This run uses the ASAP7 PDK with modified .lib files. The gates' delay, capacitance and power values were changed, so the results differ from those of the original ASAP7. The other PDK files (.lef, .gds, wire RC) are unchanged.

**config.mk**
```make
export PLATFORM = asap7
export DESIGN_NAME = inst_fetch_unit
export DESIGN_NICKNAME = d
export VERILOG_FILES = /design/src/rtl/riscv_fetch_pkg.sv /design/src/rtl/fetch_fifo.sv /design/src/rtl/inst_fetch_unit.sv
export SDC_FILE = /design/constraint.sdc
export NUM_CORES = 1
export LEC_CHECK = 0
export ABC_CLOCK_PERIOD_IN_PS = 365
export BUFFER_PORTS_ARGS = -buffer_cell BUFx4_ASAP7_75t_R
export CAP_MARGIN = 20
export CORE_MARGIN = 1
export CORE_UTILIZATION = 56
export CORNER = TC
export CTS_CLUSTER_DIAMETER = 40
export CTS_CLUSTER_SIZE = 10
export DETAILED_ROUTE_END_ITERATION = 12
export PLACE_DENSITY_LB_ADDON = 0.1
export REMOVE_ABC_BUFFERS = 1
export SETUP_SLACK_MARGIN = 30.0
export SYNTH_ARGS = -nofsm -noshare
export SYNTH_HDL_FRONTEND = slang
export SYNTH_HIERARCHICAL = 1
export SYNTH_MINIMUM_KEEP_SIZE = 0
export SYNTH_SLANG_ARGS = --single-unit
export TC_NLDM_LIB_FILES = /design/modified/asap7sc7p5t_AO_RVT_TT_nldm_211120.lib /design/modified/asap7sc7p5t_INVBUF_RVT_TT_nldm_220122.lib /design/modified/asap7sc7p5t_OA_RVT_TT_nldm_211120.lib /design/modified/asap7sc7p5t_SIMPLE_RVT_TT_nldm_211120.lib /design/modified/asap7sc7p5t_SEQ_RVT_TT_nldm_220123.lib
export TNS_END_PERCENT = 50
```
**constraint.sdc**
```tcl
# times in ps, capacitances in fF
create_clock -name clk -period 365 [get_ports clk]
set_clock_uncertainty 5 [all_clocks]
set_input_delay 18.25 -clock clk [delete_from_list [all_inputs] [get_ports clk]]
set_output_delay 18.25 -clock clk [all_outputs]
set_load 1 [all_outputs]
```
**src/rtl/riscv_fetch_pkg.sv**
```systemverilog
// rtl/riscv_fetch_pkg.sv - shared types and constants for the instruction fetch unit
package riscv_fetch_pkg;

   typedef enum logic [1:0] {
      S_IDLE    = 2'd0,
      S_FETCH   = 2'd1,
      S_DISCARD = 2'd2,
      S_HALT    = 2'd3
   } fetch_state_t;

   typedef struct packed {
      logic [31:0] pc;
      logic [31:0] inst;
   } fetch_entry_t;

   localparam logic [31:0] NOP_INST   = 32'h0000_0013;
   localparam logic [31:0] INST_BYTES = 32'd4;

endpackage

```
**src/rtl/fetch_fifo.sv**
```systemverilog
// rtl/fetch_fifo.sv - prefetch queue of {pc, inst} entries with push/pop/flush
// Flush wins over a same-cycle push or pop; the head is read combinationally.
module fetch_fifo
   import riscv_fetch_pkg::*;
#(
   parameter int           DEPTH       = 2,
   parameter fetch_entry_t RESET_ENTRY = '0,
   localparam int          CW          = $clog2(DEPTH + 1)
) (
   input  logic          clk,
   input  logic          rst_b,
   input  logic          i_push,
   input  logic          i_pop,
   input  logic          i_flush,
   input  fetch_entry_t  i_data,
   output fetch_entry_t  o_head,
   output logic          o_full,
   output logic          o_empty,
   output logic [CW-1:0] o_count
);

   localparam int PW = (DEPTH > 1) ? $clog2(DEPTH) : 1;

   fetch_entry_t  r_mem [DEPTH];
   logic [PW-1:0] r_rd_ptr;
   logic [PW-1:0] r_wr_ptr;
   logic [CW-1:0] r_count;
   logic          w_do_push;
   logic          w_do_pop;

   function automatic logic [PW-1:0] next_ptr(input logic [PW-1:0] p);
      return (p == PW'(DEPTH - 1)) ? '0 : p + PW'(1);
   endfunction

   assign o_full    = (r_count == CW'(DEPTH));
   assign o_empty   = (r_count == '0);
   assign o_count   = r_count;
   assign o_head    = r_mem[r_rd_ptr];
   assign w_do_push = i_push & (~o_full | i_pop) & ~i_flush;
   assign w_do_pop  = i_pop & ~o_empty & ~i_flush;

   always_ff @(posedge clk or negedge rst_b) begin
      if (!rst_b) begin
         r_rd_ptr <= '0;
         r_wr_ptr <= '0;
         r_count  <= '0;
         for (int i = 0; i < DEPTH; i++) begin
            r_mem[i] <= RESET_ENTRY;
         end
      end else if (i_flush) begin
         r_rd_ptr <= '0;
         r_wr_ptr <= '0;
         r_count  <= '0;
      end else begin
         if (w_do_push) begin
            r_mem[r_wr_ptr] <= i_data;
            r_wr_ptr        <= next_ptr(r_wr_ptr);
         end
         if (w_do_pop) begin
            r_rd_ptr <= next_ptr(r_rd_ptr);
         end
         case ({w_do_push, w_do_pop})
            2'b10:   r_count <= r_count + CW'(1);
            2'b01:   r_count <= r_count - CW'(1);
            default: r_count <= r_count;
         endcase
      end
   end

endmodule

```
**src/rtl/inst_fetch_unit.sv**
```systemverilog
// rtl/inst_fetch_unit.sv - fetch FSM, PC sequencing and memory/core handshakes
// FETCH_PREFETCH_EN: defined -> FIFO_DEPTH-entry prefetch queue; undefined -> single entry.
module inst_fetch_unit
   import riscv_fetch_pkg::*;
#(
   parameter logic [31:0] RESET_PC   = 32'h0000_0000,
   parameter int          FIFO_DEPTH = 2
) (
   input  logic        clk,
   input  logic        rst_b,
   output logic        imem_req,
   output logic [31:0] imem_addr,
   input  logic        imem_ready,
   input  logic [31:0] imem_rdata,
   output logic        inst_valid,
   input  logic        inst_ready,
   output logic [31:0] inst,
   output logic [31:0] inst_pc,
   input  logic        redirect_valid,
   input  logic [31:0] redirect_pc,
   input  logic        halted
);

`ifdef FETCH_PREFETCH_EN
   localparam int Q_DEPTH = FIFO_DEPTH;
`else
   // Single entry, never more than the configured queue.
   localparam int Q_DEPTH = (FIFO_DEPTH > 1) ? 1 : FIFO_DEPTH;
`endif
   localparam int           CW          = $clog2(Q_DEPTH + 1);
   localparam fetch_entry_t RESET_ENTRY = '{pc: RESET_PC, inst: NOP_INST};

   fetch_state_t  r_state;
   fetch_state_t  w_next_state;
   logic [31:0]   r_fetch_pc;
   logic [31:0]   r_discard_addr;
   logic          r_pending;
   logic          w_complete;
   logic          w_push;
   logic          w_pop;
   logic          w_full;
   logic          w_empty;
   logic          w_full_next;
   logic          w_room;
   logic [CW-1:0] w_count;
   logic [31:0]   w_redirect_target;
   fetch_entry_t  w_push_data;
   fetch_entry_t  w_head;

   // A request already on the bus must be held; only new ones are gated.
   assign imem_req   = (r_state == S_DISCARD) |
                       ((r_state == S_FETCH) & (r_pending | (~halted & ~redirect_valid)));
   assign imem_addr  = (r_state == S_DISCARD) ? r_discard_addr : r_fetch_pc;
   assign w_complete = imem_req & imem_ready;
   assign w_push     = (r_state == S_FETCH) & w_complete & ~redirect_valid & ~halted;
   assign w_pop      = inst_valid & inst_ready;
   assign inst_valid = ~w_empty;
   assign inst       = w_head.inst;
   assign inst_pc    = w_head.pc;
   assign w_room     = ~w_full | w_pop;
   assign w_push_data       = '{pc: imem_addr, inst: imem_rdata};
   assign w_redirect_target = redirect_pc & ~32'h0000_0003;

   always_comb begin
      w_full_next = w_full;
      if (w_push && !w_pop) begin
         w_full_next = (w_count == CW'(Q_DEPTH - 1));
      end else if (!w_push && w_pop) begin
         w_full_next = 1'b0;
      end
   end

   fetch_fifo #(
      .DEPTH       (Q_DEPTH),
      .RESET_ENTRY (RESET_ENTRY)
   ) u_fifo (
      .clk     (clk),
      .rst_b   (rst_b),
      .i_push  (w_push),
      .i_pop   (w_pop),
      .i_flush (redirect_valid),
      .i_data  (w_push_data),
      .o_head  (w_head),
      .o_full  (w_full),
      .o_empty (w_empty),
      .o_count (w_count)
   );

   always_comb begin
      w_next_state = r_state;
      case (r_state)
         S_IDLE: begin
            if (halted)                        w_next_state = S_HALT;
            else if (redirect_valid || w_room) w_next_state = S_FETCH;
         end
         S_FETCH: begin
            if (!imem_req) begin
               if (halted) w_next_state = S_HALT;
            end else if (imem_ready) begin
               if (halted)              w_next_state = S_HALT;
               else if (redirect_valid) w_next_state = S_FETCH;
               else if (w_full_next)    w_next_state = S_IDLE;
            end else if (redirect_valid) begin
               w_next_state = S_DISCARD;
            end
         end
         S_DISCARD: begin
            if (imem_ready) w_next_state = halted ? S_HALT : S_FETCH;
         end
         S_HALT:  w_next_state = S_HALT;
         default: w_next_state = S_IDLE;
      endcase
   end

   always_ff @(posedge clk or negedge rst_b) begin
      if (!rst_b) begin
         r_state        <= S_IDLE;
         r_fetch_pc     <= RESET_PC;
         r_discard_addr <= RESET_PC;
         r_pending      <= 1'b0;
      end else begin
         r_state   <= w_next_state;
         r_pending <= imem_req & ~imem_ready;
         // Freeze the abandoned address while DISCARD drains it.
         if (r_state != S_DISCARD) begin
            r_discard_addr <= r_fetch_pc;
         end
         if (redirect_valid) begin
            r_fetch_pc <= w_redirect_target;
         end else if (w_push) begin
            r_fetch_pc <= r_fetch_pc + INST_BYTES;
         end
      end
   end

endmodule
```
**asap7_excerpts/config.mk**
```make
# Some lines of asap7/config.mk
# A value set with ?= is a default, which the design's own settings replace.
export DONT_USE_CELLS          = *x1p*_ASAP7* *xp*_ASAP7*
export DONT_USE_CELLS          += SDF* ICG*
export IO_PLACER_H             ?= M4
export IO_PLACER_V             ?= M5
export PLACE_DENSITY ?= 0.60
export MIN_ROUTING_LAYER       ?= M2
export MIN_CLK_ROUTING_LAYER   ?= M4
export MAX_ROUTING_LAYER       ?= M7
```
**asap7_excerpts/tech.lef**
```lef
# Some lines of asap7/lef/asap7_tech_1x_201209.lef
LAYER M2
  TYPE ROUTING ;
  DIRECTION HORIZONTAL ;
  WIDTH 0.018 ;
  PITCH 0.045 0.036 ;
END M2
LAYER M3
  TYPE ROUTING ;
  DIRECTION VERTICAL ;
  PITCH 0.036 ;
  WIDTH 0.018 ;
END M3
LAYER M4
  TYPE ROUTING ;
  DIRECTION HORIZONTAL ;
  PITCH 0.048 ;
  WIDTH 0.024 ;
END M4
LAYER M5
  TYPE ROUTING ;
  DIRECTION VERTICAL ;
  PITCH 0.048 ;
  WIDTH 0.024 ;
END M5
LAYER M6
  TYPE ROUTING ;
  DIRECTION HORIZONTAL ;
  PITCH 0.064 ;
  WIDTH 0.032 ;
END M6
LAYER M7
  TYPE ROUTING ;
  DIRECTION VERTICAL ;
  PITCH 0.064 ;
  WIDTH 0.032 ;
  TYPE ROUTING ;
  DIRECTION VERTICAL ;
END M7
# Some lines of asap7/lef/asap7sc7p5t_28_R_1x_220121a.lef
SITE asap7sc7p5t
  CLASS CORE ;
  SIZE 0.054 BY 0.270 ;
END asap7sc7p5t
```
**asap7_excerpts/setRC.tcl**
```tcl
# Some lines of asap7/setRC.tcl
# Resistance in kohm and capacitance in fF, per um of wire. Final timing uses extracted values instead.
set_layer_rc -layer M2 -resistance 4.62311E-02 -capacitance 1.84542E-01
set_layer_rc -layer M3 -resistance 3.63251E-02 -capacitance 1.53955E-01
set_layer_rc -layer M4 -resistance 2.03083E-02 -capacitance 1.89434E-01
set_layer_rc -layer M5 -resistance 1.93005E-02 -capacitance 1.71593E-01
set_layer_rc -layer M6 -resistance 1.18619E-02 -capacitance 1.76146E-01
set_layer_rc -layer M7 -resistance 1.25311E-02 -capacitance 1.47030E-01
set_wire_rc -signal -resistance 3.23151E-02 -capacitance 1.73323E-01
set_wire_rc -clock -resistance 5.13971E-02 -capacitance 1.44549E-01
```
**asap7_excerpts/modified/cells.lib**
```liberty
/* modified .lib (not the original values) */
/* An excerpt, not the whole library; the values are the modified ones that the flow read. Cells:
   for some kinds of gate, the type with the most instances after synthesis of the first run. It
   also covers part of the worst setup path after synthesis of the first run. Some of that path's
   arcs have their delay table, with only the index points near the path's slews and loads. Where
   several tables fit an arc's edges, the slowest sets its delay; tables that set no delay on this
   path are left out. The other tables are samples, cut to their first index points. All files have
   the units and conditions of the first. Other cells, attributes and tables are omitted. */
/* /design/modified/asap7sc7p5t_AO_RVT_TT_nldm_211120.lib (modified) */
library (asap7sc7p5t_AO_RVT_TT_nldm_211120) {
  delay_model : table_lookup;
  capacitive_load_unit (1,ff);
  leakage_power_unit : "1pW";
  time_unit : "1ps";
  voltage_unit : "1V";
  input_threshold_pct_fall : 50;
  input_threshold_pct_rise : 50;
  nom_voltage : 0.7;
  output_threshold_pct_fall : 50;
  output_threshold_pct_rise : 50;
  slew_lower_threshold_pct_fall : 10;
  slew_lower_threshold_pct_rise : 10;
  slew_upper_threshold_pct_fall : 90;
  slew_upper_threshold_pct_rise : 90;
  lu_table_template (delay_template_7x7_x1) {
    variable_1 : input_net_transition;
    variable_2 : total_output_net_capacitance;
  }
  power_lut_template (power_template_7x7_x1) {
    variable_1 : input_transition_time;
    variable_2 : total_output_net_capacitance;
  }
  cell (AO21x2_ASAP7_75t_R) {
    area : 0.10206;
    leakage_power () {
      value : 273.394;
    }
    pin (Y) {
      direction : output;
      function : "(A1 * A2) + (B)";
      max_capacitance : 92.16;
      timing () {
        related_pin : "B";
        timing_sense : positive_unate;
        timing_type : combinational;
        when : "(!A1 * A2)";
        cell_rise (delay_template_7x7_x1) {
          index_1 ("10, 20, 40");
          index_2 ("1.44, 2.88");
          values ( \
            "12.7366, 15.1415", \
            "15.1057, 17.4913", \
            "18.8136, 21.1789" \
          );
        }
      }
      internal_power () {
        related_pin : "B";
        when : "(!A1 * !A2)";
        rise_power (power_template_7x7_x1) {
          index_1 ("5, 10");
          index_2 ("1.44, 2.88, 5.76");
          values ( \
            "0.160547, 0.16854, 0.175697", \
            "0.157123, 0.164741, 0.172234" \
          );
        }
      }
    }
    pin (A1) {
      direction : input;
      capacitance : 0.439508;
    }
    pin (A2) {
      direction : input;
      capacitance : 0.451722;
    }
    pin (B) {
      direction : input;
      capacitance : 0.452232;
    }
  }
}
/* /design/modified/asap7sc7p5t_INVBUF_RVT_TT_nldm_220122.lib (modified) */
library (asap7sc7p5t_INVBUF_RVT_TT_nldm_211120) {
  lu_table_template (delay_template_7x7_x1) {
    variable_1 : input_net_transition;
    variable_2 : total_output_net_capacitance;
  }
  cell (BUFx2_ASAP7_75t_R) {
    area : 0.0729;
    leakage_power () {
      value : 240.11;
    }
    pin (Y) {
      direction : output;
      function : "A";
      max_capacitance : 92.16;
    }
    pin (A) {
      direction : input;
      capacitance : 0.443452;
    }
  }
  cell (BUFx3_ASAP7_75t_R) {
    area : 0.08748;
    pin (Y) {
      direction : output;
      function : "A";
      max_capacitance : 92.16;
      timing () {
        related_pin : "A";
        timing_sense : positive_unate;
        timing_type : combinational;
        cell_fall (delay_template_7x7_x1) {
          index_1 ("5, 10");
          index_2 ("2.88, 5.76");
          values ( \
            "17.7347, 21.2679", \
            "19.3324, 22.8642" \
          );
        }
      }
    }
    pin (A) {
      direction : input;
      capacitance : 0.52256;
    }
  }
  cell (BUFx4f_ASAP7_75t_R) {
    area : 0.11664;
    pin (Y) {
      direction : output;
      function : "A";
      max_capacitance : 184.32;
      timing () {
        related_pin : "A";
        timing_sense : positive_unate;
        timing_type : combinational;
        cell_rise (delay_template_7x7_x1) {
          index_1 ("20, 40");
          index_2 ("2.88, 5.76, 11.52");
          values ( \
            "20.1598, 23.2485, 28.9002", \
            "24.961, 28.1466, 33.8703" \
          );
        }
      }
    }
    pin (A) {
      direction : input;
      capacitance : 0.833478;
    }
  }
  cell (INVx1_ASAP7_75t_R) {
    area : 0.04374;
    leakage_power () {
      value : 54.7399;
    }
    pin (Y) {
      direction : output;
      function : "!A";
      max_capacitance : 46.08;
    }
    pin (A) {
      direction : input;
      capacitance : 0.595131;
    }
  }
  cell (INVx2_ASAP7_75t_R) {
    area : 0.05832;
    pin (Y) {
      direction : output;
      function : "!A";
      max_capacitance : 92.16;
      timing () {
        related_pin : "A";
        timing_sense : negative_unate;
        timing_type : combinational;
        cell_rise (delay_template_7x7_x1) {
          index_1 ("20, 40, 80");
          index_2 ("1.44, 2.88");
          values ( \
            "8.08161, 10.818", \
            "10.8543, 14.661", \
            "14.6182, 19.8871" \
          );
        }
      }
    }
    pin (A) {
      direction : input;
      capacitance : 1.1451;
    }
  }
}
/* /design/modified/asap7sc7p5t_OA_RVT_TT_nldm_211120.lib (modified) */
library (asap7sc7p5t_OA_RVT_TT_nldm_211120) {
  lu_table_template (delay_template_7x7_x1) {
    variable_1 : input_net_transition;
    variable_2 : total_output_net_capacitance;
  }
  cell (OA21x2_ASAP7_75t_R) {
    area : 0.10206;
    leakage_power () {
      value : 238.281;
    }
    pin (Y) {
      direction : output;
      function : "(A1 * B) + (A2 * B)";
      max_capacitance : 92.16;
      timing () {
        related_pin : "A1";
        timing_sense : positive_unate;
        timing_type : combinational;
        cell_rise (delay_template_7x7_x1) {
          index_1 ("5, 10, 20");
          index_2 ("1.44, 2.88, 5.76");
          values ( \
            "13.883, 16.3104, 20.5234", \
            "14.8841, 17.3098, 21.5176", \
            "17.0628, 19.4517, 23.6669" \
          );
        }
      }
    }
    pin (A1) {
      direction : input;
      capacitance : 0.604606;
    }
    pin (A2) {
      direction : input;
      capacitance : 0.637531;
    }
    pin (B) {
      direction : input;
      capacitance : 0.624193;
    }
  }
}
/* /design/modified/asap7sc7p5t_SIMPLE_RVT_TT_nldm_211120.lib (modified) */
library (asap7sc7p5t_SIMPLE_RVT_TT_nldm_211120) {
  lu_table_template (delay_template_7x7_x1) {
    variable_1 : input_net_transition;
    variable_2 : total_output_net_capacitance;
  }
  power_lut_template (power_template_7x7_x1) {
    variable_1 : input_transition_time;
    variable_2 : total_output_net_capacitance;
  }
  cell (AND4x1_ASAP7_75t_R) {
    area : 0.10206;
    leakage_power () {
      value : 136.349;
    }
    pin (Y) {
      direction : output;
      function : "(A * B * C * D)";
      max_capacitance : 46.08;
      timing () {
        related_pin : "A";
        timing_sense : positive_unate;
        timing_type : combinational;
        cell_rise (delay_template_7x7_x1) {
          index_1 ("10, 20, 40");
          index_2 ("0.72, 1.44");
          values ( \
            "32.2316, 37.114", \
            "35.2983, 40.1342", \
            "41.3542, 46.2636" \
          );
        }
      }
      internal_power () {
        related_pin : "D";
        rise_power (power_template_7x7_x1) {
          index_1 ("5, 10, 20");
          index_2 ("0.72, 1.44, 2.88");
          values ( \
            "0.109981, 0.113875, 0.118963", \
            "0.106506, 0.110292, 0.115294", \
            "0.101864, 0.10548, 0.110328" \
          );
        }
      }
    }
    pin (A) {
      direction : input;
      capacitance : 0.648136;
    }
    pin (B) {
      direction : input;
      capacitance : 0.602248;
    }
    pin (C) {
      direction : input;
      capacitance : 0.598741;
    }
    pin (D) {
      direction : input;
      capacitance : 0.618879;
    }
  }
  cell (NAND2x1_ASAP7_75t_R) {
    area : 0.08748;
    leakage_power () {
      value : 156.925;
    }
    pin (Y) {
      direction : output;
      function : "(!A) + (!B)";
      max_capacitance : 46.08;
      timing () {
        related_pin : "A";
        timing_sense : negative_unate;
        timing_type : combinational;
        cell_rise (delay_template_7x7_x1) {
          index_1 ("5, 10");
          index_2 ("0.72, 1.44, 2.88");
          values ( \
            "8.09414, 10.4062, 14.9158", \
            "9.43215, 11.8201, 16.3146" \
          );
        }
      }
    }
    pin (A) {
      direction : input;
      capacitance : 0.821852;
    }
    pin (B) {
      direction : input;
      capacitance : 0.821975;
    }
  }
  cell (NOR2x1_ASAP7_75t_R) {
    area : 0.08748;
    leakage_power () {
      value : 116.529;
    }
    pin (Y) {
      direction : output;
      function : "(!A * !B)";
      max_capacitance : 46.08;
      timing () {
        related_pin : "A";
        timing_sense : negative_unate;
        timing_type : combinational;
        cell_rise (delay_template_7x7_x1) {
          index_1 ("5, 10");
          index_2 ("0.72, 1.44");
          values ( \
            "7.40693, 9.64603", \
            "8.60691, 10.8637" \
          );
        }
      }
    }
    pin (A) {
      direction : input;
      capacitance : 0.831129;
    }
    pin (B) {
      direction : input;
      capacitance : 0.844259;
    }
  }
  cell (OR3x1_ASAP7_75t_R) {
    area : 0.08748;
    leakage_power () {
      value : 132.374;
    }
    pin (Y) {
      direction : output;
      function : "(A) + (B) + (C)";
      max_capacitance : 46.08;
    }
    pin (A) {
      direction : input;
      capacitance : 0.514613;
    }
    pin (B) {
      direction : input;
      capacitance : 0.481164;
    }
    pin (C) {
      direction : input;
      capacitance : 0.481413;
    }
  }
  cell (OR4x1_ASAP7_75t_R) {
    area : 0.10206;
    pin (Y) {
      direction : output;
      function : "(A) + (B) + (C) + (D)";
      max_capacitance : 46.08;
      timing () {
        related_pin : "D";
        timing_sense : positive_unate;
        timing_type : combinational;
        cell_fall (delay_template_7x7_x1) {
          index_1 ("5, 10");
          index_2 ("1.44, 2.88, 5.76");
          values ( \
            "32.1884, 37.4015, 46.1298", \
            "32.9768, 38.1892, 46.9205" \
          );
        }
      }
    }
    pin (A) {
      direction : input;
      capacitance : 0.518672;
    }
    pin (B) {
      direction : input;
      capacitance : 0.480114;
    }
    pin (C) {
      direction : input;
      capacitance : 0.476566;
    }
    pin (D) {
      direction : input;
      capacitance : 0.493492;
    }
  }
  cell (TIEHIx1_ASAP7_75t_R) {
    area : 0.04374;
    leakage_power () {
      value : 1.63968;
    }
    pin (H) {
      direction : output;
      function : "1";
    }
  }
}
/* /design/modified/asap7sc7p5t_SEQ_RVT_TT_nldm_220123.lib (modified) */
library (asap7sc7p5t_SEQ_RVT_TT_nldm_220123) {
  lu_table_template (delay_template_7x7) {
    variable_1 : input_net_transition;
    variable_2 : total_output_net_capacitance;
  }
  power_lut_template (passive_power_template_7x1) {
    variable_1 : input_transition_time;
  }
  cell (DFFASRHQNx1_ASAP7_75t_R) {
    area : 0.37908;
    leakage_power () {
      value : 447.26;
    }
    pin (QN) {
      direction : output;
      function : "IQN";
      max_capacitance : 46.08;
      timing () {
        related_pin : "CLK";
        timing_sense : non_unate;
        timing_type : rising_edge;
        cell_rise (delay_template_7x7) {
          index_1 ("5, 10");
          index_2 ("0.72, 1.44");
          values ( \
            "33.3359, 36.7072", \
            "34.457, 37.8271" \
          );
        }
      }
    }
    pin (CLK) {
      direction : input;
      capacitance : 0.45827;
      internal_power () {
        when : "(!D * !RESETN * !SETN * !QN)";
        rise_power (passive_power_template_7x1) {
          index_1 ("5, 10, 20");
          values ( \
            "0.304396, 0.301083, 0.29552" \
          );
        }
      }
    }
    pin (D) {
      direction : input;
      capacitance : 0.556062;
    }
    pin (RESETN) {
      direction : input;
      capacitance : 0.732392;
    }
    pin (SETN) {
      direction : input;
      capacitance : 1.06866;
    }
    ff (IQN,IQNN) {
      clear : "!SETN";
      clocked_on : "CLK";
      next_state : "!D";
      preset : "!RESETN";
    }
  }
}
```
# results with the modified .lib
## After elaboration in Yosys (flattened, before gate mapping)

Cells that the tools add are included.

| storage, ports and cells | value |
|---|---|
| register bits after elaboration | 134 |
| input port bits | 70 |
| output and inout port bits | 98 |
| word-level logic and storage cells | 88 |

| cells by class | value |
|---|---|
| add/sub/neg operators | 5 |
| order comparisons | 3 |
| equal/unequal tests | 11 |
| muxes and demuxes | 28 |
| bitwise gates (word level) | 19 |
| reductions and logical operators | 13 |

Operators with widths:

| kind | count |
|---|---|
| 64-bit 2-to-1 mux | 2 |
| 32-bit 2-to-1 mux | 3 |
| 64-bit bitwise mux | 1 |
| 32-bit by 3-bit adder with 32-bit output, second input constant | 1 |
| 2-bit 2-to-1 mux | 11 |
| 1-bit AND | 12 |
| 1-bit 2-to-1 mux | 9 |
| 2-bit one-hot mux with 4 select lines | 1 |
| 2-bit equality test, second input constant | 3 |
| 3-bit != test, second input constant | 2 |
| 2-bit nonzero test | 3 |
| 5-bit != test, second input constant | 1 |
| 5-bit AND reduction | 1 |
| 2-bit by 1-bit equality test with 1-bit output, second input constant | 2 |
| 2-bit != test, second input constant | 2 |
| 4-bit != test, second input constant | 1 |
| 1-bit NOT | 4 |
| 1-bit adder, second input constant | 3 |
| 1-bit logical AND | 3 |
| 1-bit bitwise OR | 3 |
| 3-bit nonzero test | 1 |
| 1-bit logical NOT | 2 |
| 2-bit logical NOT | 1 |
| 1-bit less-than comparator, second input constant | 2 |
| 5 further kinds | 5 |

## Logic depth before layout (Yosys ltp)

Gate-level depths: netlist of the first run.

| depth | value |
|---|---|
| depth in word-level cells | 19 |
| gate-level depth with buffers | 10 |
| gate-level depth less buffers | 6 |

## Hierarchy

Netlist of the first run, hierarchy kept.

By module, submodules not included:

| module | times used | cells each | area an instance (um^2) | seq. area each (um^2) |
|---|---|---|---|---|
| inst_fetch_unit | 1 | 374 | 52.357 | 23.882 |
| fetch_fifo | 1 | 292 | 44.177 | 24.640 |

## Least setup slack after synthesis of the first run

OpenSTA, ideal clock, no wires.

| timing | value |
|---|---|
| kind | input -> register |
| start point | input port redirect_valid |
| end point | register u_fifo/r_mem[10] (netlist name) |
| library setup time | 11.9 ps |
| data arrival time | 276.0 ps |
| data required time | 348.1 ps |
| slack | 72.0 ps |
| cell stages on the path | 10 |
| path buffers | 5 |
| cell sequence | BUFx3 > OR2x2 > OR4x1 > INVx2 > BUFx2 > BUFx2 > BUFx4f > BUFx2 > AND4x1 > AO21x2 |

| between the ends | value |
|---|---|
| word-level cells in the longest chain between the ends | 12 |

Ends and longest elaborated chain:

| item | line | source |
|---|---|---|
| start: declaration | inst_fetch_unit.sv:19 | `input logic redirect_valid,` |
| 1-bit NOT (no source line) (*) | -- |  |
| 1-bit AND | inst_fetch_unit.sv:52 | `((r_state == S_FETCH) & (r_pending \| (~halted & ~redirect_valid)));` |
| 1-bit bitwise OR | inst_fetch_unit.sv:52 |  |
| 1-bit AND | inst_fetch_unit.sv:52 |  |
| 1-bit bitwise OR | inst_fetch_unit.sv:51 | `assign imem_req = (r_state == S_DISCARD) \|` |
| 1-bit AND | inst_fetch_unit.sv:54 | `assign w_complete = imem_req & imem_ready;` |
| 1-bit AND | inst_fetch_unit.sv:55 | `assign w_push = (r_state == S_FETCH) & w_complete & ~redirect_valid & ~halted;` |
| 1-bit AND (*) (2 in a row) | inst_fetch_unit.sv:55 |  |
| via w_push | inst_fetch_unit.sv:39 | `logic w_push;` |
| 1-bit AND (*) (2 in a row) | fetch_fifo.sv:39 | `assign w_do_push = i_push & (~o_full \| i_pop) & ~i_flush;` |
| 2-bit AND reduction (no source line) (*) | -- |  |
| end signal: indexed assignment | fetch_fifo.sv:56 | `r_mem[r_wr_ptr] <= i_data;` |
| end: declaration | fetch_fifo.sv:24 | `fetch_entry_t r_mem [DEPTH];` |

The timed path passes the listed nets; every way through them passes the cells marked *.
A chain may end at the register's enable or synchronous reset.

## Final worst setup path of the first run

| timing | value |
|---|---|
| start point | register r_state[1] |
| end point | output port imem_addr[21] |

| between the ends | value |
|---|---|
| word-level cells in the longest chain between the ends | 2 |

Ends and longest elaborated chain:

| item | line | source |
|---|---|---|
| start: declaration | inst_fetch_unit.sv:33 | `fetch_state_t r_state;` |
| start signal: assignment | inst_fetch_unit.sv:122 | `r_state <= w_next_state;` |
| 2-bit equality test | inst_fetch_unit.sv:53 | `assign imem_addr = (r_state == S_DISCARD) ? r_discard_addr : r_fetch_pc;` |
| 32-bit 2-to-1 mux | inst_fetch_unit.sv:53 |  |
| end: declaration | inst_fetch_unit.sv:12 | `output logic [31:0] imem_addr,` |

Every way passes these cells.

## The excerpt's cells in the synthesized netlist of the first run

Cells by type:

| cell | count | area (um^2) |
|---|---|---|
| DFFASRHQNx1 | 128 | 48.522 |
| INVx1 | 108 | 4.724 |
| AND4x1 | 67 | 6.838 |
| AO21x2 | 60 | 6.124 |
| BUFx2 | 48 | 3.499 |
| OR3x1 | 19 | 1.662 |
| NOR2x1 | 13 | 1.137 |
| OA21x2 | 11 | 1.123 |
| OR4x1 | 10 | 1.021 |
| NAND2x1 | 8 | 0.700 |
| BUFx4f | 5 | 0.583 |
| BUFx3 | 5 | 0.437 |
| INVx2 | 2 | 0.117 |
| TIEHIx1 | 2 | 0.087 |
| other types (20) | 180 | 19.960 |
| total | 666 | 96.534 |

## Slew, load and delay along the worst setup path after synthesis of the first run

OpenSTA, ideal clock, no wires.

| start of the path | value |
|---|---|
| kind | input -> register |
| arrival at the input port | 18.2 ps |

Arc by arc:

| cell | pins | transitions | input transition (ps) | fanout | load (fF) | cell delay (ps) |
|---|---|---|---|---|---|---|
| BUFx3 | A to Y | fall to fall | 0.0 | 10 | 5.61 | 19.5 |
| OR2x2 | A to Y | fall to fall | 16.1 | 2 | 0.94 | 19.8 |
| OR4x1 | D to Y | fall to fall | 7.5 | 6 | 4.22 | 41.9 |
| INVx2 | A to Y | fall to rise | 29.5 | 5 | 2.61 | 12.0 |
| BUFx2 | A to Y | rise to rise | 13.7 | 10 | 5.22 | 26.7 |
| BUFx2 | A to Y | rise to rise | 25.0 | 12 | 6.07 | 31.6 |
| BUFx4f | A to Y | rise to rise | 28.6 | 10 | 7.20 | 26.8 |
| BUFx2 | A to Y | rise to rise | 18.9 | 10 | 6.47 | 30.7 |
| AND4x1 | A to Y | rise to rise | 30.1 | 1 | 0.45 | 36.5 |
| AO21x2 | B to Y | rise to rise | 14.7 | 1 | 0.56 | 12.4 |

| end of the path | value |
|---|---|
| data arrival time | 276.0 ps |
| data required time | 348.1 ps |
| slack | 72.0 ps |

# results with the modified .lib
==> out/results.tsv, run 1 <==
stage	metric	value	unit
placed_design	Placed Cells	1001	
synthesis	share of synthesized flip-flops with an asynchronous set or reset	100.0	%
power	Max VDD drop	3.302	mV
route	Final ANT Viol Nets	0	
timing	Slew HR	41.34	%
setup_path	Arr. time, crit path	297	ps
status	status	complete, but fails checks	
setup_path	Top Family by Delay on Critical Path	buffers and inverters	
final_layout	fillers	795	
timing	fin crit period	320.3	ps
global_route	first-pass GRT wire length	3.727	mm
placed_design	post-detail-place hpwl	1.553	mm
power	power per cell area	7516	nW/um^2
floorplan	Die Width	15.13	um
cts	post-CTS setup repair buffer count	0	
final_layout	fin cells	1176	
setup_path	critical-path cell list	INVx1, BUFx3, NAND2x1, BUFx6f, AOI21x1, BUFx4	
route	final WL	2.346	mm
synthesis	Mapped Area	96.53	um^2
hold_path	Worst Hold Class	input pin to asynchronous set/reset pin	
final_layout	layout cell share with drive strength beyond 1	42.41	%
final_layout	nets@finish	1140	
timing	final worst path period share	87.77	%
timing	Final setup viols	0	
global_route	vias in the first global route	7700	
synthesis	Synth top area share	50.26	%
final_layout	area of the multi-input gates	36.80	um^2
cts	CTS tree	done	
synthesis	Yosys top cell by area	DFFASRHQNx1	
route	Starting DRT DRC Count	296	
cts	CTS sink cnt	128	
cts	post-cts resize count	0	
route	M3 wire length	1.228	mm
cts	Clk Latency, worst-skew pair	73	ps
cts	worst-case clock buffer depth	2	
final_layout	area growth from synthesis to layout	37.68	%
setup_path	Data required, critical path	342	ps
cts	hold_buf cts	123	
setup_path	startpoint types	flop	
timing	worst hold slack	-4.310	ps
final_layout	register area	48.52	um^2
route	Post-route DRC	0	
route	Via Count	8170	
setup_path	CP bufs+invs	4	
global_route	gr ovfl total	0	
status	failing checks	hold timing	
route	vias per inst	6.947	
synthesis	top_reg_cell synth	DFFASRHQNx1	
cts	CTS clk-pin slew, worst paths	12	ps
route	WL M2	746	um
floorplan	num rows	48	
route	first drt pass iteration count	5	
floorplan	Initial Util	57.00	%
route	drt wl/cell	1.995	um
cts	clock root cell	BUFx4	
cts	total CTS buffers	17	
synthesis	Yosys reg bits	128	
global_route	GRT Overall Usage	12.56	%
synthesis	distinct cell type count after synthesis	34	
timing	worst slew pin tran	187.7	ps
power	static leakage	175.9	nW
setup_path	CP max-delay cell	DFFASRHQNx1	
synthesis	syn_area_per_cell	0.1449	um^2
final_layout	n_diodes	0	
cts	Max H-tree Level	4	
global_route	pin count of the biggest net entering global routing	56	
timing	fmax	3122	MHz
flow_run	max_cap viols	0	
synthesis	top cells by area, synth	DFFASRHQNx1, AND4x1, AO21x2	
synthesis	sequential-to-total area share from yosys stat	50.26	%
synthesis	Syn. warnings	33	
placed_design	Port Buf Inserts	163	
timing	Final Max Slew Viols	0	
floorplan	Core Area	169.4	um^2
setup_path	Critical Path End Type	primary output	
floorplan	Die Ht	15.13	um
placed_design	Placer Congestion	0.5567	
setup_path	Crit Path Max Fanout	23	
timing	Final Hold Vio Count	6	
timing	RSZ-0062 raised after global routing	no	
setup_path	critical path class	flop to primary output	
floorplan	Die ar.	228.9	um^2
setup_path	worst stage delay on the critical path	45	ps
synthesis	cells after synthesis	666	
setup_path	r2r setup slk	80	ps
floorplan	number of top-level pins	168	
route	M4 Wirelength	273	um
[flip-flops by register name, indices dropped and copies added (netlist names)]
| signal | cells |
|---|---|
| u_fifo/r_mem | 64 |
| r_discard_addr | 30 |
| r_fetch_pc | 30 |
| r_state | 2 |
| r_pending | 1 |
| u_fifo/o_count | 1 |
[stage by stage]
step | total power, mW | setup TNS (ps) | utilization [%] | instance area, um^2 | setup WS (ps)
2_1_floorplan | 0.5296 | -2318 | - | 95.94 | -36.29
3_3_place_gp | 0.6169 | 0 | 69.12 | 117.1 | 88.33
3_5_place_dp | 0.6201 | 0 | 69.12 | 117.1 | 85.80
4_1_cts | 0.9957 | 0 | 77.49 | 131.2 | 46.59
5_1_grt | 1.027 | 0 | 78.48 | 132.9 | 32.13
6_report | 0.9990 | 0 | 78.48 | 132.9 | 44.66
[cells in the final DEF (no fill, tap or decap), types with 2 or more instances in the layout]
| cell | n |
|---|---|
| AO21x2 | 60 |
| OR4x1 | 10 |
| AOI21x1 | 34 |
| BUFx3 | 11 |
| BUFx10 | 16 |
| OA211x2 | 6 |
| TIEHIx1 | 128 |
| AO21x1 | 33 |
| OR3x1 | 19 |
| BUFx2 | 146 |
| NOR2x1 | 13 |
| DFFASRHQNx1 | 128 |
| BUFx16f | 3 |
| INVx1 | 108 |
| OR2x2 | 5 |
| NOR3x1 | 3 |
| AND4x1 | 67 |
| AND2x2 | 11 |
| INVx2 | 6 |
| OA21x2 | 11 |
| AO221x1 | 7 |
| OR4x2 | 2 |
| AO32x1 | 11 |
| OAI21x1 | 5 |
| TIELOx1 | 4 |
| BUFx6f | 8 |
| OR5x1 | 6 |
| AO22x1 | 5 |
| BUFx4 | 166 |
| AO222x2 | 5 |
| AND3x1 | 32 |
| NAND2x1 | 8 |
[metal layers]
metal  global-route usage (%)  vias up  share of wire [%]
M7                          0        -               0.13
M6                          0        2                  0
M5                      3.751        2                4.0
M4                      3.915      122                 12
M3                      26.57      685                 52
M2                      27.07     4388                 32
M1                          -     2971                  -
[worst paths after layout]
path	startpoint	end	depth (start not counted)
max reg2reg	u_fifo/o_count	u_fifo/r_mem[54]	6
min reg2reg	r_fetch_pc[30]	r_discard_addr[30]	1
min	rst_b	r_discard_addr[24]	3
max in group asynchronous	rst_b	r_discard_addr[21]	4
max	r_state[1]	imem_addr[21]	6
min in group clk	redirect_pc[6]	r_fetch_pc[6]	4
[synthesized netlist by cell type (6+ instances only)]
library cell / instances
BUFx6f: 10
OA21x2: 11
OR3x1: 19
AND3x1: 32
AO32x1: 11
AO21x1: 33
NOR2x1: 13
OR4x1: 10
DFFASRHQNx1: 128
NAND2x1: 8
AOI21x1: 34
AO21x2: 60
AND4x1: 67
OA211x2: 6
BUFx2: 48
AND2x2: 11
OR5x1: 6
INVx1: 108
AO221x1: 7
[worst reg2reg max path: cells and delay by family, from the launching register on]
| kind | cells | stage delay, ps |
|---|---|---|
| buf+inv | 2 | 55 |
| compound gates | 1 | 37 |
| simple gates | 3 | 129 |
| flops | 1 | 46 |
[cells by family (layout without fill, tap and decap cells)]
kind of cell    after synthesis  after routing  synth area share [%]
compound gates              178            178                 20.06
buf+inv                     179            464                 11.48
flops                       128            128                 50.26
other cells                   3            132                0.1359
simple gates                178            178                 18.06
[layout make-up]
type,instances,area share (%)
repair buffers,325,21.80
clock buffers,25,3.741
clock inverters,4,0.1755
well taps,96,2.106
multi-input cells,356,27.69
inverters,110,3.642
tie cells,132,4.344
flip-flops and latches,128,36.51
[power by group]
part	internal, mW	switching, mW
clock	0.207	0.155
sequential	0.407	0.0277
combinational	0.110	0.0921
No activity file was read; power rests on OpenSTA's default activity.
==> run 2, diff against run 1 <==
--- a/config.mk
+++ b/config.mk
@@ -5,15 +5,17 @@
 export SDC_FILE = /design/constraint.sdc
 export NUM_CORES = 1
 export LEC_CHECK = 0
+export ABC_AREA = 1
 export ABC_CLOCK_PERIOD_IN_PS = 365
 export BUFFER_PORTS_ARGS = -buffer_cell BUFx4_ASAP7_75t_R
 export CAP_MARGIN = 20
 export CORE_MARGIN = 1
-export CORE_UTILIZATION = 56
+export CORE_UTILIZATION = 35
 export CORNER = TC
 export CTS_CLUSTER_DIAMETER = 40
 export CTS_CLUSTER_SIZE = 10
 export DETAILED_ROUTE_END_ITERATION = 12
+export MAX_ROUTING_LAYER = M5
 export PLACE_DENSITY_LB_ADDON = 0.1
 export REMOVE_ABC_BUFFERS = 1
 export SETUP_SLACK_MARGIN = 30.0
# results with the modified .lib
==> run 2 against run 1 <==
Net effect: the run now ends clean; non-clock buffer count up 53; setup slack improved by 7.8 ps; flip-flop and latch count unchanged; hold slack improved by 8.7 ps; core utilization is 30 points lower.
==> out/results.tsv, run 2 <==
stage	metric	value	unit
status	status	complete, no violations	
setup_path	crit path to	imem_addr[19]	
placed_design	post-detail-place hpwl	1.771	mm
cts	total CTS buffers	17	
synthesis	Yosys top cell by area	DFFASRHQNx1	
setup_path	r2r setup slk	109	ps
final_layout	area growth from synthesis to layout	36.52	%
hold_path	Worst Hold Class	input pin to flop	
power	static leakage	177.9	nW
final_layout	fillers	1800	
power	power per cell area	12590	nW/um^2
timing	setup_tns	0	ps
floorplan	number of top-level pins	168	
timing	Final Max Slew Viols	0	
route	Via Count	8285	
power	Max VDD drop	2.322	mV
cts	worst-case clock buffer depth	2	
setup_path	Data required, critical path	342	ps
synthesis	Synth top area share	43.35	%
final_layout	max reg flops	64	
cts	post-CTS setup repair buffer count	0	
final_layout	commonest non-fill, non-tap cell in the layout	BUFx2	
hold_path	Hold Crit Start	redirect_pc[15]	
synthesis	syn_area_per_cell	0.1390	um^2
flow_run	max_cap viols	0	
setup_path	R2R depth	8	
route	drt wl/cell	1.776	um
global_route	first-pass GRT wire length	4.032	mm
route	M3 wire length	1.226	mm
synthesis	Mapped Area	111.9	um^2
timing	RSZ-0062 raised after global routing	no	
setup_path	startpoint types	flop	
floorplan	Core Area	312.7	um^2
cts	CTS sink cnt	128	
synthesis	top cells by area, synth	DFFASRHQNx1, OAI21x1, INVx1	
floorplan	Die ar.	395.3	um^2
timing	fmax	3199	MHz
global_route	GRT Overall Usage	10.52	%
setup_path	Crit Path Max Fanout	60	
route	final WL	2.542	mm
timing	Final Hold Vio Count	0	
cts	CTS tree	done	
synthesis	cells after synthesis	805	
final_layout	largest register by flop count	u_fifo/r_mem	
synthesis	sequential-to-total area share from yosys stat	43.35	%
timing	worst slew pin tran	208.8	ps
floorplan	Die Width	19.88	um
route	vias per inst	5.790	
placed_design	Placer Congestion	0.6009	
final_layout	biggest regs	u_fifo/r_mem: 64 flops, r_discard_addr: 30 flops, r_fetch_pc: 30 flops	
route	first drt pass iteration count	3	
setup_path	Setup crit start	r_state[0]	
route	Starting DRT DRC Count	100	
synthesis	top_reg_cell synth	DFFASRHQNx1	
route	Post-route DRC	0	
timing	Final setup viols	0	
timing	fin worst setup slack	52.42	ps
timing	final worst path period share	85.64	%
setup_path	reg2reg end	r_fetch_pc[3]	
floorplan	Initial Util	35.79	%
final_layout	most frequent cells in the layout	BUFx2, INVx1, OAI21x1	
global_route	vias in the first global route	8128	
timing	Slew HR	34.76	%
route	Final ANT Viol Nets	0	
floorplan	num rows	65	
final_layout	n_diodes	0	
floorplan	Die Ht	19.88	um
final_layout	nets@finish	1358	
global_route	pin count of the biggest net entering global routing	61	
global_route	gr ovfl total	0	
route	M4 Wirelength	141	um
cts	Max H-tree Level	4	
synthesis	share of synthesized flip-flops with an asynchronous set or reset	100.0	%
placed_design	Port Buf Inserts	163	
final_layout	layout cell share with drive strength beyond 1	34.74	%
synthesis	Yosys reg bits	128	
route	WL M2	1.086	mm
setup_path	worst flop-to-flop path startpoint	r_state[0]	
final_layout	final core utilization	48.86	%
cts	post-cts resize count	0	
synthesis	Syn. warnings	33	
cts	CTS clk-pin slew, worst paths	15	ps
synthesis	top-count cell post-synth	INVx1	
placed_design	Post-Place Setup Slack	118.6	ps
cts	Clk Latency, worst-skew pair	74	ps
setup_path	Arr. time, crit path	289	ps
synthesis	distinct cell type count after synthesis	32	
setup_path	critical path class	flop to primary output	
synthesis	Commonest cells post-synth	INVx1, OAI21x1, DFFASRHQNx1, NOR2x1, NAND2x1	
timing	fin crit period	312.6	ps
setup_path	Critical Path End Type	primary output	
cts	hold_buf cts	196	
cts	clock root cell	BUFx4	
==> run 2: cells by family after synthesis <==
logic type | count (synthesis) | share of synthesized area [%]
AO/OA/AOI/OAI | 246 | 25.57
buffers and inverters | 237 | 14.09
AND/OR/NAND/NOR | 184 | 15.87
flip-flops | 128 | 43.35
XOR/XNOR | 7 | 1.003
other | 3 | 0.1172
==> run 2: area by class of cell <==
cell class	count	area (um^2)	share of cell area [%]
Inverter	194	8.646	5.658
Multi-Input combinational cell	437	47.50	31.08
Sequential cell	128	48.52	31.75
Tap cell	130	3.791	2.481
Clock buffer	24	5.001	3.273
Tie cell	132	5.774	3.778
Clock inverter	8	0.7582	0.4961
Timing Repair Buffer	378	32.82	21.48
==> run 2: stage by stage <==
| step | hold slack, ps | std cells | instance area, um^2 | total power, mW |
|---|---|---|---|---|
| finish | 4.341 | 1431 | 152.8 | 1.924 |
| global route | 2.148 | 1431 | 152.8 | 2.005 |
| CTS | 1.319 | 1431 | 152.8 | 1.945 |
| detailed placement | 35.57 | 1203 | 132.8 | 1.514 |
| global placement | 35.32 | 1203 | 132.8 | 1.509 |
| floorplan | -4.084 | 891 | 110.4 | 1.233 |
==> run 2: metal layers <==
layer | share of wire [%] | GRT usage (%) | vias to the layer above
M1 | - | - | 3308
M2 | 43 | 19.02 | 4580
M3 | 48 | 16.23 | 304
M4 | 5.5 | 1.952 | 93
M5 | 3.5 | 2.216 | 0
M6 | 0 | - | 0
M7 | 0 | - | -
==> run 2: worst min-delay path by stage <==
stage                       end  slack (ps)  cells after the start
2_1_floorplan   u_fifo/r_mem[0]          -4                      0
3_3_place_gp   u_fifo/r_mem[22]          35                      3
3_5_place_dp   u_fifo/r_mem[55]          36                      3
4_1_cts          r_fetch_pc[15]           1                      7
5_1_grt        u_fifo/r_mem[14]           2                      6
6_report         r_fetch_pc[15]           4                      7
==> run 2: worst max-delay path, cell delays in order, from the launching register on <==
cell	delay (ps)
DFFASRHQNx1	56
INVx3	16
NOR2x1	14
INVx1	10
BUFx6f	38
NOR2x1	15
AO21x1	22
BUFx4	26
==> run 2: report_power, final <==
group	switching [mW]	total, mW	internal (mW)
Clock	0.182	0.399	0.217
Combinational	0.438	0.788	0.350
Sequential	0.0626	0.736	0.674
==> run 3, diff against run 2 <==
--- a/config.mk
+++ b/config.mk
@@ -9,6 +9,8 @@
 export ABC_CLOCK_PERIOD_IN_PS = 365
 export BUFFER_PORTS_ARGS = -buffer_cell BUFx4_ASAP7_75t_R
 export CAP_MARGIN = 20
+export CELL_PAD_IN_SITES_DETAIL_PLACEMENT = 1
+export CELL_PAD_IN_SITES_GLOBAL_PLACEMENT = 1
 export CORE_MARGIN = 1
 export CORE_UTILIZATION = 35
 export CORNER = TC
# results with the modified .lib
==> run 3 against run 2 <==
Net effect: flip-flop and latch count stayed put; first-iteration DRC count is 9.0% higher; critical path type unchanged; routed wire length is 3.1% higher; core utilization decreased by 0.25 points; die area did not move; cell area decreased by 0.52%; clock power shrank 3%; power down 0.46%; critical path depth did not move; highest routed layer unchanged; sequential share of layout area up 0.16 points; register-to-register slack worse by 13 ps.
==> out/results.tsv, run 3 (synthesis results as in run 2) <==
stage	metric	value	unit
final_layout	max reg flops	64	
final_layout	area growth from synthesis to layout	35.82	%
setup_path	Top Family by Delay on Critical Path	buffers and inverters	
route	first drt pass iteration count	3	
hold_path	Worst Hold End	r_fetch_pc[15]	
floorplan	number of top-level pins	168	
flow_run	max_cap viols	0	
final_layout	area of the multi-input gates	47.50	um^2
cts	Max H-tree Level	4	
timing	setup_tns	0	ps
hold_path	Worst Hold Class	input pin to flop	
setup_path	Data required, critical path	342	ps
floorplan	Core Area	312.7	um^2
final_layout	most frequent cells in the layout	BUFx2, INVx1, OAI21x1	
final_layout	layout cell share with drive strength beyond 1	34.34	%
final_layout	nets@finish	1351	
setup_path	worst stage delay on the critical path	55	ps
setup_path	CP max-delay cell	DFFASRHQNx1	
floorplan	Die Ht	19.88	um
floorplan	num rows	65	
power	static leakage	175.7	nW
final_layout	commonest non-fill, non-tap cell in the layout	BUFx2	
global_route	GRT Overall Usage	10.94	%
cts	CTS sink cnt	128	
route	final WL	2.621	mm
cts	CTS tree	done	
global_route	first-pass GRT wire length	4.208	mm
power	power per cell area	12590	nW/um^2
global_route	vias in the first global route	8494	
setup_path	Critical Path End Type	primary output	
cts	Clk Latency, worst-skew pair	73	ps
setup_path	Arr. time, crit path	287	ps
floorplan	Initial Util	35.79	%
final_layout	largest register by flop count	u_fifo/r_mem	
timing	fin worst setup slack	55.12	ps
setup_path	critical path class	flop to primary output	
global_route	gr ovfl total	0	
setup_path	Crit Path Max Fanout	30	
route	drt wl/cell	1.842	um
placed_design	post-detail-place hpwl	1.841	mm
power	Final Power	1.915	mW
setup_path	critical-path cell list	INVx3, NOR2x1, INVx1, BUFx3, NOR2x1, AO21x1, BUFx4	
timing	fin crit period	309.9	ps
timing	Final Hold Vio Count	0	
timing	worst slew pin tran	166.5	ps
route	Via Count	8414	
cts	clock root cell	BUFx4	
route	Post-route DRC	0	
timing	RSZ-0062 raised after global routing	no	
timing	Final Max Slew Viols	0	
final_layout	register area	48.52	um^2
floorplan	Die Width	19.88	um
placed_design	Placer Congestion	0.5892	
route	Starting DRT DRC Count	109	
setup_path	CP bufs+invs	4	
hold_path	Hold Crit Start	redirect_pc[15]	
timing	Slew HR	47.98	%
final_layout	n_diodes	0	
cts	CTS clk-pin slew, worst paths	15	ps
timing	final worst path period share	84.90	%
cts	worst-case clock buffer depth	2	
global_route	pin count of the biggest net entering global routing	43	
setup_path	r2r setup slk	97	ps
cts	total CTS buffers	17	
status	status	complete, no violations	
timing	Final setup viols	0	
setup_path	cell mode on critical path	NOR2x1	
final_layout	final core utilization	48.61	%
setup_path	R2R depth	7	
final_layout	fillers	2203	
power	Max VDD drop	3.176	mV
route	Final ANT Viol Nets	0	
placed_design	Port Buf Inserts	163	
timing	fmax	3227	MHz
setup_path	worst flop-to-flop path startpoint	r_state[0]	
route	vias per inst	5.913	
floorplan	Die ar.	395.3	um^2
setup_path	startpoint types	flop	
final_layout	biggest regs	u_fifo/r_mem: 64 flops, r_discard_addr: 30 flops, r_fetch_pc: 30 flops	
cts	post-cts resize count	0	
hold_path	Hold Crit Depth	7	
setup_path	reg2reg end	u_fifo/r_mem[2]	
placed_design	Post-Place Setup Slack	86.07	ps
## run 3: worst max-delay path by stage
stage	from	to	slack, ps	depth (start not counted)
2_1_floorplan	u_fifo/o_count	u_fifo/r_mem[0]	11	5
3_3_place_gp	redirect_valid	u_fifo/r_mem[11]	85	8
3_5_place_dp	redirect_valid	u_fifo/r_mem[22]	86	8
4_1_cts	r_state[0]	imem_addr[11]	52	7
5_1_grt	r_state[0]	imem_addr[20]	39	7
6_report	r_state[0]	imem_addr[20]	55	7
## run 3: routing by layer
layer	share of wire (%)	wire (um)	vias to the layer above	track usage (%)
M1	-	-	3293	-
M2	42	1088	4707	19.31
M3	50	1300	324	17.33
M4	5.4	142	90	2.212
M5	3.4	89	0	2.028
M6	0	0	0	-
M7	0	0	-	-
## run 3: stage by stage
step / hold WS [ps] / area (um^2) / instances
after floorplan: -4.084 / 110.4 / 891
after global placement: 35.35 / 132.5 / 1199
after detailed placement: 35.84 / 132.5 / 1199
after CTS: 2.119 / 152.0 / 1423
after global routing: 1.336 / 152.0 / 1423
final: 5.105 / 152.0 / 1423
## run 3: worst register-to-register path: cells and delay by family (launching register included)
kind                   cells  stage delay, ps
AOI/OAI and AO/OA          2              33
buffers and inverters      2              64
DFF                        1              54
and+or+nand+nor            3              98
## run 3: area by class of cell
type                       instances  share of cell area [%]
tie                              132                   3.798
sequential                       128                   31.92
tap                              130                   2.494
clock inverter                     9                  0.5562
multi-input combinational        437                   31.25
timing repair buffer             371                   21.29
clock buffer                      22                   3.011
inverter                         194                   5.687
## run 3: what timing repair did
item,CTS,global route
hold buffers,193,0
setup buffers,0,0
setup endpoints to repair,0,0
endpoints found under the hold margin,92,0
## run 3: power by group
group | internal (mW) | switching (mW)
Clock | 0.201 | 0.186
Combinational | 0.349 | 0.442
Sequential | 0.673 | 0.0630
Total | 1.22 | 0.691
